**config.mk**
```make
export PLATFORM = asap7
export DESIGN_NAME = dmem_bridge
export DESIGN_NICKNAME = d
export VERILOG_FILES = /design/src/rtl/dmem_bridge.sv
export SDC_FILE = /design/constraint.sdc
export NUM_CORES = 1
export LEC_CHECK = 0
export BUFFER_PORTS_ARGS = -buffer_cell BUFx2_ASAP7_75t_R
export CORE_UTILIZATION = 54
export CORNER = BC
export CTS_CLUSTER_SIZE = 30
export DETAILED_ROUTE_END_ITERATION = 8
export GPL_ROUTABILITY_DRIVEN = 0
export GPL_TIMING_DRIVEN = 0
export PLACE_DENSITY = 0.9
export SKIP_CTS_REPAIR_TIMING = 1
export SYNTH_ARGS = -nofsm -noshare
export SYNTH_HDL_FRONTEND = slang
export SYNTH_SLANG_ARGS = --single-unit
```
**constraint.sdc**
```tcl
# times in ps, capacitances in fF
create_clock -name clk -period 470 [get_ports clk]
set_input_delay 23.5 -clock clk [delete_from_list [all_inputs] [get_ports clk]]
set_output_delay 23.5 -clock clk [all_outputs]
set_load 2 [all_outputs]
```
**src/rtl/dmem_bridge.sv**
```systemverilog
// Data-memory bridge: turns the core's level-held load/store request into a
// single-outstanding valid/ready bus transaction and returns a one-cycle
// completion pulse. Misaligned accesses and dead-bus timeouts complete with
// core_err set, so retire can never hang on the memory port.
module dmem_bridge #(
  parameter int unsigned TIMEOUT_CYCLES = 255,
  parameter int unsigned ADDR_W         = 32
) (
  input  logic              clk,
  input  logic              rst,
  input  logic              core_wr_en,
  input  logic              core_rd_en,
  input  logic [ADDR_W-1:0] core_addr,
  input  logic [31:0]       core_wdata,
  output logic              core_valid,
  output logic [31:0]       core_rdata,
  output logic              core_err,
  output logic              bus_req_valid,
  input  logic              bus_req_ready,
  output logic              bus_req_we,
  output logic [ADDR_W-1:0] bus_req_addr,
  output logic [31:0]       bus_req_wdata,
  input  logic              bus_resp_valid,
  input  logic [31:0]       bus_resp_rdata
);

  typedef enum logic [1:0] {StIdle, StReq, StWait, StDone} state_e;

  // One extra bit so the incremented count can be compared without wrapping.
  localparam logic [16:0] TimeoutLimit = 17'(TIMEOUT_CYCLES);

  state_e            state_q, state_d;
  logic [15:0]       cnt_q, cnt_d;
  logic [16:0]       cnt_inc;
  logic              we_q, we_d;
  logic [ADDR_W-1:0] addr_q, addr_d;
  logic [31:0]       wdata_q, wdata_d;
  logic              req_valid_q, req_valid_d;
  logic              core_valid_q, core_valid_d;
  logic [31:0]       rdata_q, rdata_d;
  logic              err_q, err_d;

  assign cnt_inc = {1'b0, cnt_q} + 17'd1;

  // Next-state and registered-output logic; completion outputs default to 0
  // so they are high only in the single DONE cycle.
  always_comb begin
    state_d      = state_q;
    cnt_d        = cnt_q;
    we_d         = we_q;
    addr_d       = addr_q;
    wdata_d      = wdata_q;
    req_valid_d  = req_valid_q;
    core_valid_d = 1'b0;
    rdata_d      = 32'h0;
    err_d        = 1'b0;

    unique case (state_q)
      StIdle: begin
        if (core_wr_en || core_rd_en) begin
          we_d    = core_wr_en;
          addr_d  = {core_addr[ADDR_W-1:2], 2'b00};
          wdata_d = core_wdata;
          if (core_addr[1:0] != 2'b00) begin
            // Misaligned: complete with error, never touch the bus.
            state_d      = StDone;
            core_valid_d = 1'b1;
            err_d        = 1'b1;
          end else begin
            state_d     = StReq;
            req_valid_d = 1'b1;
            cnt_d       = 16'h0;
          end
        end
      end

      StReq: begin
        cnt_d = cnt_inc[15:0];
        if (cnt_inc == TimeoutLimit) begin
          state_d      = StDone;
          req_valid_d  = 1'b0;
          core_valid_d = 1'b1;
          err_d        = 1'b1;
        end else if (bus_req_ready) begin
          state_d     = StWait;
          req_valid_d = 1'b0;
        end
      end

      StWait: begin
        cnt_d = cnt_inc[15:0];
        // A response landing in the final cycle still counts as a success.
        if (bus_resp_valid) begin
          state_d      = StDone;
          core_valid_d = 1'b1;
          rdata_d      = we_q ? 32'h0 : bus_resp_rdata;
        end else if (cnt_inc == TimeoutLimit) begin
          state_d      = StDone;
          core_valid_d = 1'b1;
          err_d        = 1'b1;
        end
      end

      StDone: begin
        // Request levels are deliberately not sampled here.
        state_d = StIdle;
      end

      default: begin
        state_d     = StIdle;
        req_valid_d = 1'b0;
      end
    endcase
  end

  // State and output registers with synchronous reset.
  always_ff @(posedge clk) begin
    if (rst) begin
      state_q      <= StIdle;
      cnt_q        <= 16'h0;
      we_q         <= 1'b0;
      addr_q       <= '0;
      wdata_q      <= 32'h0;
      req_valid_q  <= 1'b0;
      core_valid_q <= 1'b0;
      rdata_q      <= 32'h0;
      err_q        <= 1'b0;
    end else begin
      state_q      <= state_d;
      cnt_q        <= cnt_d;
      we_q         <= we_d;
      addr_q       <= addr_d;
      wdata_q      <= wdata_d;
      req_valid_q  <= req_valid_d;
      core_valid_q <= core_valid_d;
      rdata_q      <= rdata_d;
      err_q        <= err_d;
    end
  end

  assign core_valid    = core_valid_q;
  assign core_rdata    = rdata_q;
  assign core_err      = err_q;
  assign bus_req_valid = req_valid_q;
  assign bus_req_we    = we_q;
  assign bus_req_addr  = addr_q;
  assign bus_req_wdata = wdata_q;

endmodule

```
**Word-level counts from Yosys, hierarchy flattened**

Index checks and enable logic that the tools add are counted.

- Bits in read-only memories: 0
- Latch bits: 0
- Bits in writable memories: 0
- Register bits after elaboration: 116
- Bits of input ports: 102
- Output and inout port bits: 100
- Word-level logic and storage cells: 53
- Memories kept: 0

- Bitwise operators: 2
- Reductions and logical operators: 11
- Add/sub/neg operators: 1
- Eq/ne operators: 8
- Divide/modulo/power cells: 0
- $mul: 0
- Order comparisons: 0
- Shift-type cells: 0
- Muxes and demuxes: 22

Operator list:

| cell | count |
|---|---|
| 2-to-1 mux 16 bit | 2 |
| one-hot mux 16 bit (2 select lines) | 1 |
| adder 16 x 1 -> 17 bit (second input constant) | 1 |
| == test 17 x 8 -> 1 bit (second input constant) | 1 |
| 2-to-1 mux 2 bit | 6 |
| 2-to-1 mux 1 bit | 9 |
| one-hot mux 2 bit (4 select lines) | 1 |
| != test 3 bit (second input constant) | 2 |
| one-hot mux 1 bit (3 select lines) | 2 |
| AND reduction 3 bit | 2 |
| nonzero test 2 bit | 3 |
| == test 2 bit (second input constant) | 2 |
| != test 2 bit (second input constant) | 2 |
| AND reduction 4 bit | 1 |
| OR reduction 4 bit | 1 |
| == test 2 x 1 -> 1 bit (second input constant) | 1 |
| zero test 2 bit | 1 |
| NOT 1 bit | 2 |
| one-hot mux 1 bit (2 select lines) | 1 |
| AND reduction 2 bit | 1 |
| OR reduction 2 bit | 1 |
| logical OR 1 bit | 1 |

**Longest topological paths before layout**

Gate-level depths: netlist of run 1.

- Word-level depth: 5
- Mapped depth: 7
- Mapped depth without buffers: 6

**Least setup slack after synthesis of run 1**

No wires, ideal clock.

- Path kind: reg2reg
- Start: register cnt_q[1]
- End: register state_q[0]
- Data arrival time: 220.6 ps
- Slack: 234.2 ps
- Stages on the path, launching flop included: 8
- Cells stage by stage: DFFHQNx1 > OR5x1 > BUFx3 > OR3x2 > XNOR2x2 > AND5x1 > AND2x4 > OA211x2

- Cells in the longest elaborated chain, start to end: 4
- Elaborated cells between the ends (all ways): 7

RTL lines:

| element | line | text |
|---|---|---|
| from (decl) | 33 | `logic [15:0] cnt_q, cnt_d;` |
| from (signal assigned) | 130 | `cnt_q <= cnt_d;` |
| adder 16 x 1 -> 17 bit (*) | 43 | `assign cnt_inc = {1'b0, cnt_q} + 17'd1;` |
| == test 17 x 8 -> 1 bit (*) | 79, 97 |  |
| 2-to-1 mux 2 bit or != test 3 bit (tied branches) | - |  |
| one-hot mux 2 bit (4 select lines) or AND reduction 3 bit (tied branches) | - |  |
| to (signal assigned) | 119 | `state_q <= StIdle;` |
| to (signal assigned) | 129 | `state_q <= state_d;` |
| to (decl) | 32 | `state_e state_q, state_d;` |

Every way passes the cells marked *; elsewhere a longest branch is shown, timed or not.
A chain may end at the register's enable or synchronous reset.

**Worst setup path after layout of run 1**

- Start: register cnt_q[0]
- End: register req_valid_q, in the netlist bus_req_valid

- Cells in the longest elaborated chain, start to end: 4
- Elaborated cells between the ends (all ways): 6

RTL lines:

| element | line | text |
|---|---|---|
| adder 16 x 1 -> 17 bit (*) | 43 |  |
| == test 17 x 8 -> 1 bit (*) | 79 | `if (cnt_inc == TimeoutLimit) begin` |
| != test 3 bit (no source line) or 2-to-1 mux 1 bit (tied branches) | - |  |
| AND reduction 4 bit (no source line) or one-hot mux 1 bit (2 select lines) (tied branches) | - |  |
| to (signal assigned) | 134 | `req_valid_q <= req_valid_d;` |
| to (decl) | 38 | `logic req_valid_q, req_valid_d;` |

Marks and branches as above.

==> flow_metrics.tcl, run 1 <==
set metrics [dict create \
    clk_latency_ps 62 \
    status "complete, no violations" \
    cp.arrival_ps 307 \
    cts.sinks 116 \
    setup_tns_ps 0 \
    grt_setup_unrepaired "false" \
    synth_async_sr_flop_share 0 \
    path_class "reg2reg" \
    wl_um 2110 \
    hold_path_startpoint "core_addr[12]" \
    clockRootBuffer "BUFx4" \
    seq_area_frac_synth 0.493 \
    drive_gt1_frac 0.672 \
    crit_start "cnt_q[0]$_SDFFE_PP0P_" \
    rr_startpoint "cnt_q[0]$_SDFFE_PP0P_" \
    vias 6396 \
    dr.pass1.iters 4 \
    avgRoutedWirePerCell_um 2.09 \
    io_pins 202 \
    grt_max_degree 17 \
    cp_cell_sequence "OR5x1 -> BUFx3 -> OR3x2 -> XNOR2x2 -> AND5x1 -> AO21x1 -> AOI21x1 -> BUFx2" \
    grt_pass1_wl_um 2380 \
    row_count 41 \
    final_cells 1011 \
    grt_overflow_total 0 \
    ys_ff_latch 116 \
    drc_errors 0 \
    synth_ff_type "DFFHQNx1" \
    synthTopCellsByArea "DFFHQNx1, OA211x2, OR2x2" \
    clkTransAtPathRegs_ps 12 \
    grt_util_all_layers 0.105 \
    seq_area_sq_um 33.8 \
    start_util 0.552 \
    critical_path.endpoint_type "register" \
    finalHoldViolCount 0 \
    synth_top_cells_by_count "DFFHQNx1, INVx1, OA211x2, OR2x2, AND2x2" \
    netlist-cell-type-count 31 \
    fin_crit_ps 251 \
    grt_pass1_vias 5052 \
    cp.buffers_inverters 2 \
    first_iter_violations 148 \
    ant_nets 0 \
    crit_fanout 7 \
    worstSetupStartpointType "register" \
    drv_slew 0 \
    areaGrowthSynthToFinish_pct 50.1 \
    die_area_sq_um 176 \
    synth_top_area_cell "DFFHQNx1" \
    hpwl_um 1190 \
    fin_skew_ps 4.69 \
    power_density_nw_per_um2 11100 \
    wl_m4_um 269 \
    core_area_sq_um 124 \
    fillers 425 \
    cts-htree-levels 4 \
    slew_headroom 0.831 \
    die_x_um 13.3 \
    vias_per_cell 6.33 \
    diodes 0 \
    fmax_ghz 3.99 \
    hp-class "in2reg" \
    critPathTopFamily "simple AND/OR/NAND/NOR gates" \
    post-route-period-util 0.533 \
    yosysWarnings 1 \
    cts_tree "done" \
    multi_input_area_sq_um 27.5 \
    synth_area_sq_um 68.6 \
    wl_m2_um 687 \
    synth_top_area_frac 0.493 \
    critPathMaxStageDelay_ps 51 \
    ir_drop_v 0.00773 \
    final-setup-viol-count 0 \
    slowest_stage "DFFHQNx1" \
    syn_inst 530 \
    worstPathRequired_ps 526 \
    io_buffer_count 199 \
    cts_buffers 17 \
    cts_buffer_depth 2 \
    maxCapViolations 0 \
    leakage_nw 67.1 \
    syn_avg_cell_area_sq_um 0.129 \
    finalNetCount 1018 \
    tightestPinTransition_ps 54.1 \
    dp_cells 812 \
    m3_length_um 1060 \
    die_y_um 13.3 \
    yosysMostFrequentCell "DFFHQNx1" \
]
==> final timing paths <==
kind                                    to  slack [ps]  cells after the start
max             bus_req_valid$_SDFFE_PP0P_         219                      8
min reg2reg         cnt_q[15]$_SDFFE_PP0P_          49                      2
min          bus_req_addr[12]$_SDFFE_PP0P_           3                      3
max reg2reg     bus_req_valid$_SDFFE_PP0P_         219                      8
==> sequential cells by signal, summed over array words and instances, names as in the netlist <==
signal and flops:
bus_req_addr 30, bus_req_valid 1, bus_req_wdata 32, bus_req_we 1, cnt_q 16, core_err 1, core_rdata 32, core_valid 1
state_q 2
==> logic make-up after synthesis <==
group | count (synthesis) | synth area share
DFF | 116 | 0.493
AOI/OAI and AO/OA | 107 | 0.177
and+or+nand+nor | 154 | 0.203
xor gates and xnor gates | 9 | 0.0212
other | 1 | 0.000637
buffers and inverters | 143 | 0.105
==> report_power, final <==
group / internal (mW) / switching [mW]
clock network: 0.247 / 0.183
logic: 0.141 / 0.131
registers: 0.428 / 0.0136
==> worst register-to-register path, stage by stage (launching register included) <==
cell and delay, ps:
DFFHQNx1 51, OR5x1 34, BUFx3 19, OR3x2 33, XNOR2x2 26, AND5x1 38
AO21x1 20, AOI21x1 8, BUFx2 16
==> metrics by stage <==
step | cell area, sq um | utilization | hold slack, ps | setup WS, ps | power, mW
finish | 103 | 0.828 | 3.11 | 219 | 1.14
global route | 103 | 0.828 | 0.366 | 213 | 1.17
CTS | 90.8 | 0.730 | -25.5 | 225 | 1.10
detailed placement | 85.6 | 0.688 | 38.5 | 223 | 0.686
global placement | 85.6 | 0.688 | 38.4 | 225 | 0.683
floorplan | 68.7 | - | 26.5 | 234 | 0.612
==> metal layers <==
layer  vias to the layer above  part of all wire  GRT usage
M7                           -                 0          0
M1                        2454                 -          -
M3                         598              0.50      0.198
M2                        3236              0.33      0.235
M5                           0             0.045     0.0420
M6                           0                 0          0
M4                         108              0.13     0.0430
==> cell type report <==
cell class / count / area share
repair buffers: 366 / 0.259
multi-input cells: 270 / 0.267
tie cells: 2 / 0.000850
plain buffers: 32 / 0.0228
well taps: 82 / 0.0232
clock buffers: 19 / 0.0372
flip-flops and latches: 116 / 0.329
clock inverters: 13 / 0.0136
inverters: 111 / 0.0472
==> placed cells by master (no fill, tap or decap), types with 3 or more instances in the layout <==
cell	n
BUFx2	397
DFFHQNx1	116
INVx1	111
OA211x2	64
OR2x2	63
AND2x2	39
BUFx10	16
OR3x1	14
OA21x2	13
AO21x1	11
AOI21x1	9
NAND2x1	8
NOR2x1	7
AND3x1	7
INVx5	7
XNOR2x2	6
OAI21x1	5
INVx3	5
OR4x1	4
OR4x2	3
OAI22x1	3
(Power assumes the default switching activity.)
==> inputs of run 2 (changes only) <==
- CORE_UTILIZATION: 54 -> 46
- PLACE_DENSITY: 0.9 -> 0.82
- clock period: 470 -> 200 ps (I/O delays scaled with it)
==> flow_metrics.tcl, run 2 (synthesis gave the netlist of run 1 again) <==
set metrics [dict create \
    status "finished, violations left" \
    violations "negative hold slack, negative setup slack" \
    most-common-layout-cells "BUFx2, DFFHQNx1, INVx1" \
    cts-htree-levels 4 \
    worstPathRequired_ps 252 \
    grt_setup_unrepaired "true" \
    post-route-period-util 1.14 \
    dr.pass1.iters 4 \
    avgRoutedWirePerCell_um 2.05 \
    finalWorstSetupSlack_ps -28.7 \
    crit_fanout 7 \
    die_x_um 14.2 \
    slew_headroom 0.828 \
    final-setup-viol-count 7 \
    tightestPinTransition_ps 54.9 \
    r2r_cells 8 \
    m3_length_um 1060 \
    mostFrequentLayoutCell "BUFx2" \
    vias_per_cell 6.25 \
    vias 6455 \
    core_area_sq_um 144 \
    diodes 0 \
    fillers 545 \
    row_count 44 \
    start_util 0.475 \
    areaGrowthSynthToFinish_pct 56.2 \
    cts_buffer_depth 2 \
    clockRootBuffer "BUFx4" \
    ff2ff_setup_slack_ps -29 \
    grt_pass1_wl_um 2440 \
    holdPathStages 4 \
    cts.sinks 116 \
    drv_slew 0 \
    hpwl_um 1220 \
    clkTransAtPathRegs_ps 11 \
    io_buffer_count 199 \
    first_iter_violations 147 \
    setup_tns_ps -175 \
    dp_cells 818 \
    die_y_um 14.2 \
    post-place-ws_ps -42.6 \
    wl_um 2120 \
    hold_slack_ps -14.8 \
    finalNetCount 1034 \
    wl_m2_um 688 \
    wl_m4_um 267 \
    power_density_nw_per_um2 29700 \
    fin_skew_ps 3.84 \
    drive_gt1_frac 0.680 \
    critical_path.endpoint_type "register" \
    leakage_nw 71.3 \
    drc_errors 0 \
    maxCapViolations 0 \
    ir_drop_v 0.0102 \
    worstSetupStartpointType "register" \
    hp-class "in2reg" \
    grt_util_all_layers 0.0971 \
    cts_buffers 17 \
    final_cells 1033 \
    grt_overflow_total 0 \
    grt_pass1_vias 5086 \
    ant_nets 0 \
    final_core_util 0.743 \
    io_pins 202 \
    cp.arrival_ps 281 \
    path_class "reg2reg" \
    fmax_ghz 4.37 \
    grt_max_degree 17 \
    fin_crit_ps 229 \
    finalHoldViolCount 52 \
    clk_latency_ps 61 \
    die_area_sq_um 202 \
    cts_tree "done" \
]
run 2: changes by cell type in the layout (fill, tap and decap cells not counted), sizes merged:
cell / delta
CKINVDC: -1
BUF: +27
INV: -10
run 2: critical path, cell delays in order, from the launching register on:
cell and delay (ps):
DFFHQNx2 47, OR5x1 32, BUFx3 18, OR3x2 29
BUFx6f 15, OR3x1 26, OR3x1 24, NAND2x1 8
AND3x1 19
run 2: final timing paths:
path / start / endpoint
setup / recovery: cnt_q[1]$_SDFFE_PP0P_ / cnt_q[15]$_SDFFE_PP0P_
setup reg to reg: cnt_q[1]$_SDFFE_PP0P_ / cnt_q[15]$_SDFFE_PP0P_
hold reg to reg: cnt_q[15]$_SDFFE_PP0P_ / cnt_q[15]$_SDFFE_PP0P_
hold / removal: bus_resp_rdata[13] / core_rdata[13]$_SDFF_PP0_
run 2: metrics by stage:
stage	area (sq um)	power [mW]
floorplan	68.8	1.44
global placement	85.9	1.61
detailed placement	85.9	1.61
CTS	93.6	3.07
global route	107	3.24
finish	107	3.18
run 2: power breakdown:
part | internal [mW] | leakage [nW] | switching (mW) | total (mW)
sequential | 1.01 | 18.9 | 0.0285 | 1.03
clock | 1.08 | 7.48 | 0.407 | 1.48
combinational | 0.347 | 44.9 | 0.313 | 0.660
total | 2.43 | 71.3 | 0.749 | 3.18
run 2: area by class of cell:
class	instances	area, sq um	area share
Clock inverter	2	0.175	0.00163
Tie cell	2	0.0875	0.000816
Tap cell	88	2.57	0.0239
Multi-Input combinational cell	270	27.7	0.259
Timing Repair Buffer	382	28.0	0.262
Inverter	111	4.86	0.0453
Buffer	32	2.41	0.0224
Sequential cell	116	33.9	0.316
Clock buffer	30	7.48	0.0698
run 2: routing by layer:
metal	part of all wire	vias up	track usage
M1	-	2486	-
M2	0.32	3317	0.202
M3	0.50	540	0.186
M4	0.13	112	0.0441
M5	0.051	0	0.0454
M6	0	0	0
M7	0	-	0
==> inputs of run 3 (changes only) <==
- CORE_UTILIZATION: 46 -> 54
- PLACE_DENSITY: 0.82 -> 0.9
- clock period: 200 -> 290 ps (I/O delays scaled with it)
==> flow_metrics.tcl, run 3 (synthesis gave the netlist of run 1 again) <==
set metrics [dict create \
    multi_input_area_sq_um 27.5 \
    clk_latency_ps 61 \
    io_buffer_count 199 \
    drc_errors 0 \
    status "finished, violations left" \
    grt-busiest-layer "M2" \
    tightestPinTransition_ps 52.8 \
    post-place-ws_ps 43.1 \
    vias_per_cell 6.35 \
    most-common-layout-cells "BUFx2, DFFHQNx1, INVx1" \
    leakage_nw 67.3 \
    hp-class "in2reg" \
    wl_um 2080 \
    slowest_stage "DFFHQNx1" \
    grt_max_degree 17 \
    fillers 427 \
    finalNetCount 1021 \
    hpwl_um 1190 \
    crit_fanout 7 \
    cp_cell_sequence "OR5x1 -> BUFx3 -> OR3x2 -> XNOR2x2 -> AND5x1 -> AO21x1 -> AOI21x1 -> BUFx2" \
    cts_tree "done" \
    diodes 0 \
    vias 6434 \
    fin_crit_ps 251 \
    m4_usage 0.0430 \
    seq_area_sq_um 33.8 \
    power_density_nw_per_um2 17900 \
    grt_pass1_wl_um 2380 \
    cts_buffers 17 \
    cts-htree-levels 4 \
    drive_gt1_frac 0.673 \
    fmax_ghz 3.98 \
    worstSetupStartpointType "register" \
    io_pins 202 \
    path_class "reg2reg" \
    ant_nets 0 \
    slew_headroom 0.835 \
    final-setup-viol-count 0 \
    post-route-period-util 0.867 \
    cp.arrival_ps 306 \
    avgRoutedWirePerCell_um 2.05 \
    m2_usage 0.235 \
    mostFrequentLayoutCell "BUFx2" \
    grt_setup_unrepaired "false" \
    cts_buffer_depth 2 \
    clockRootBuffer "BUFx4" \
    dr.pass1.iters 3 \
    critical_path.endpoint_type "register" \
    grt_util_all_layers 0.105 \
    die_y_um 13.3 \
    ir_drop_v 0.0120 \
    setup_tns_ps 0 \
    worstPathRequired_ps 344 \
    hold_slack_ps -7.48 \
    first_iter_violations 155 \
    areaGrowthSynthToFinish_pct 50.4 \
    fin_skew_ps 3.65 \
    row_count 41 \
    maxCapViolations 0 \
    critPathMaxStageDelay_ps 49 \
    cts.sinks 116 \
    grt_pass1_vias 5052 \
    clkTransAtPathRegs_ps 12 \
    finalWorstSetupSlack_ps 38.5 \
    grt_overflow_total 0 \
    finalHoldViolCount 7 \
    start_util 0.552 \
    die_area_sq_um 176 \
    violations "negative hold slack" \
    die_x_um 13.3 \
    use_m3 0.198 \
    drv_slew 0 \
    core_area_sq_um 124 \
]
## run 3: cell types whose count changed in the layout (fill, tap and decap cells not counted), sizes merged
cell / previous run / this run
CKINVDC: 0 / 1
INV: 113 / 123
BUF: 444 / 420
## run 3: where the power goes
part	switching (mW)	internal, mW	total, mW
Clock	0.294	0.400	0.694
Sequential	0.0220	0.693	0.715
Combinational	0.211	0.230	0.441
## run 3: stage by stage
| step | hold WS, ps | instance area, sq um | total power [mW] | util | cells |
|---|---|---|---|---|---|
| floorplan | 17.5 | 68.7 | 0.993 | - | 531 |
| global placement | 29.4 | 85.6 | 1.11 | 0.688 | 812 |
| detailed placement | 29.5 | 85.6 | 1.11 | 0.688 | 812 |
| CTS | -34.5 | 90.8 | 1.79 | 0.730 | 844 |
| global route | -9.81 | 103 | 1.89 | 0.830 | 1014 |
| finish | -7.48 | 103 | 1.85 | 0.830 | 1014 |
## run 3: worst paths after layout
check	startpoint	to	slack (ps)	cells after the start
max	cnt_q[1]$_SDFFE_PP0P_	bus_req_valid$_SDFFE_PP0P_	39	8
min	core_addr[15]	bus_req_addr[15]$_SDFFE_PP0P_	-7	3
max reg2reg	cnt_q[1]$_SDFFE_PP0P_	bus_req_valid$_SDFFE_PP0P_	39	8
min reg2reg	cnt_q[15]$_SDFFE_PP0P_	cnt_q[15]$_SDFFE_PP0P_	49	2
## run 3: metal layers
layer / wire length, um / share of wire
M7: 0 / 0
M6: 0 / 0
M5: 97 / 0.047
M4: 268 / 0.13
M3: 1030 / 0.49
M2: 687 / 0.33
## run 3: critical path: cells and delay by family, from the launching register on
family	cells	cell delay (ps)
compound gates	2	28
xor+xnor	1	25
buf+inv	2	34
simple gates	3	105
flops	1	49
## run 3: final cells by class
type                            count  share of cell area
Sequential cell                   116               0.328
Buffer                             32              0.0227
Clock buffer                       19              0.0372
Multi-Input combinational cell    270               0.267
Tie cell                            2            0.000848
Timing Repair Buffer              369               0.261
Clock inverter                     13              0.0136
Tap cell                           82              0.0232
Inverter                          111              0.0471
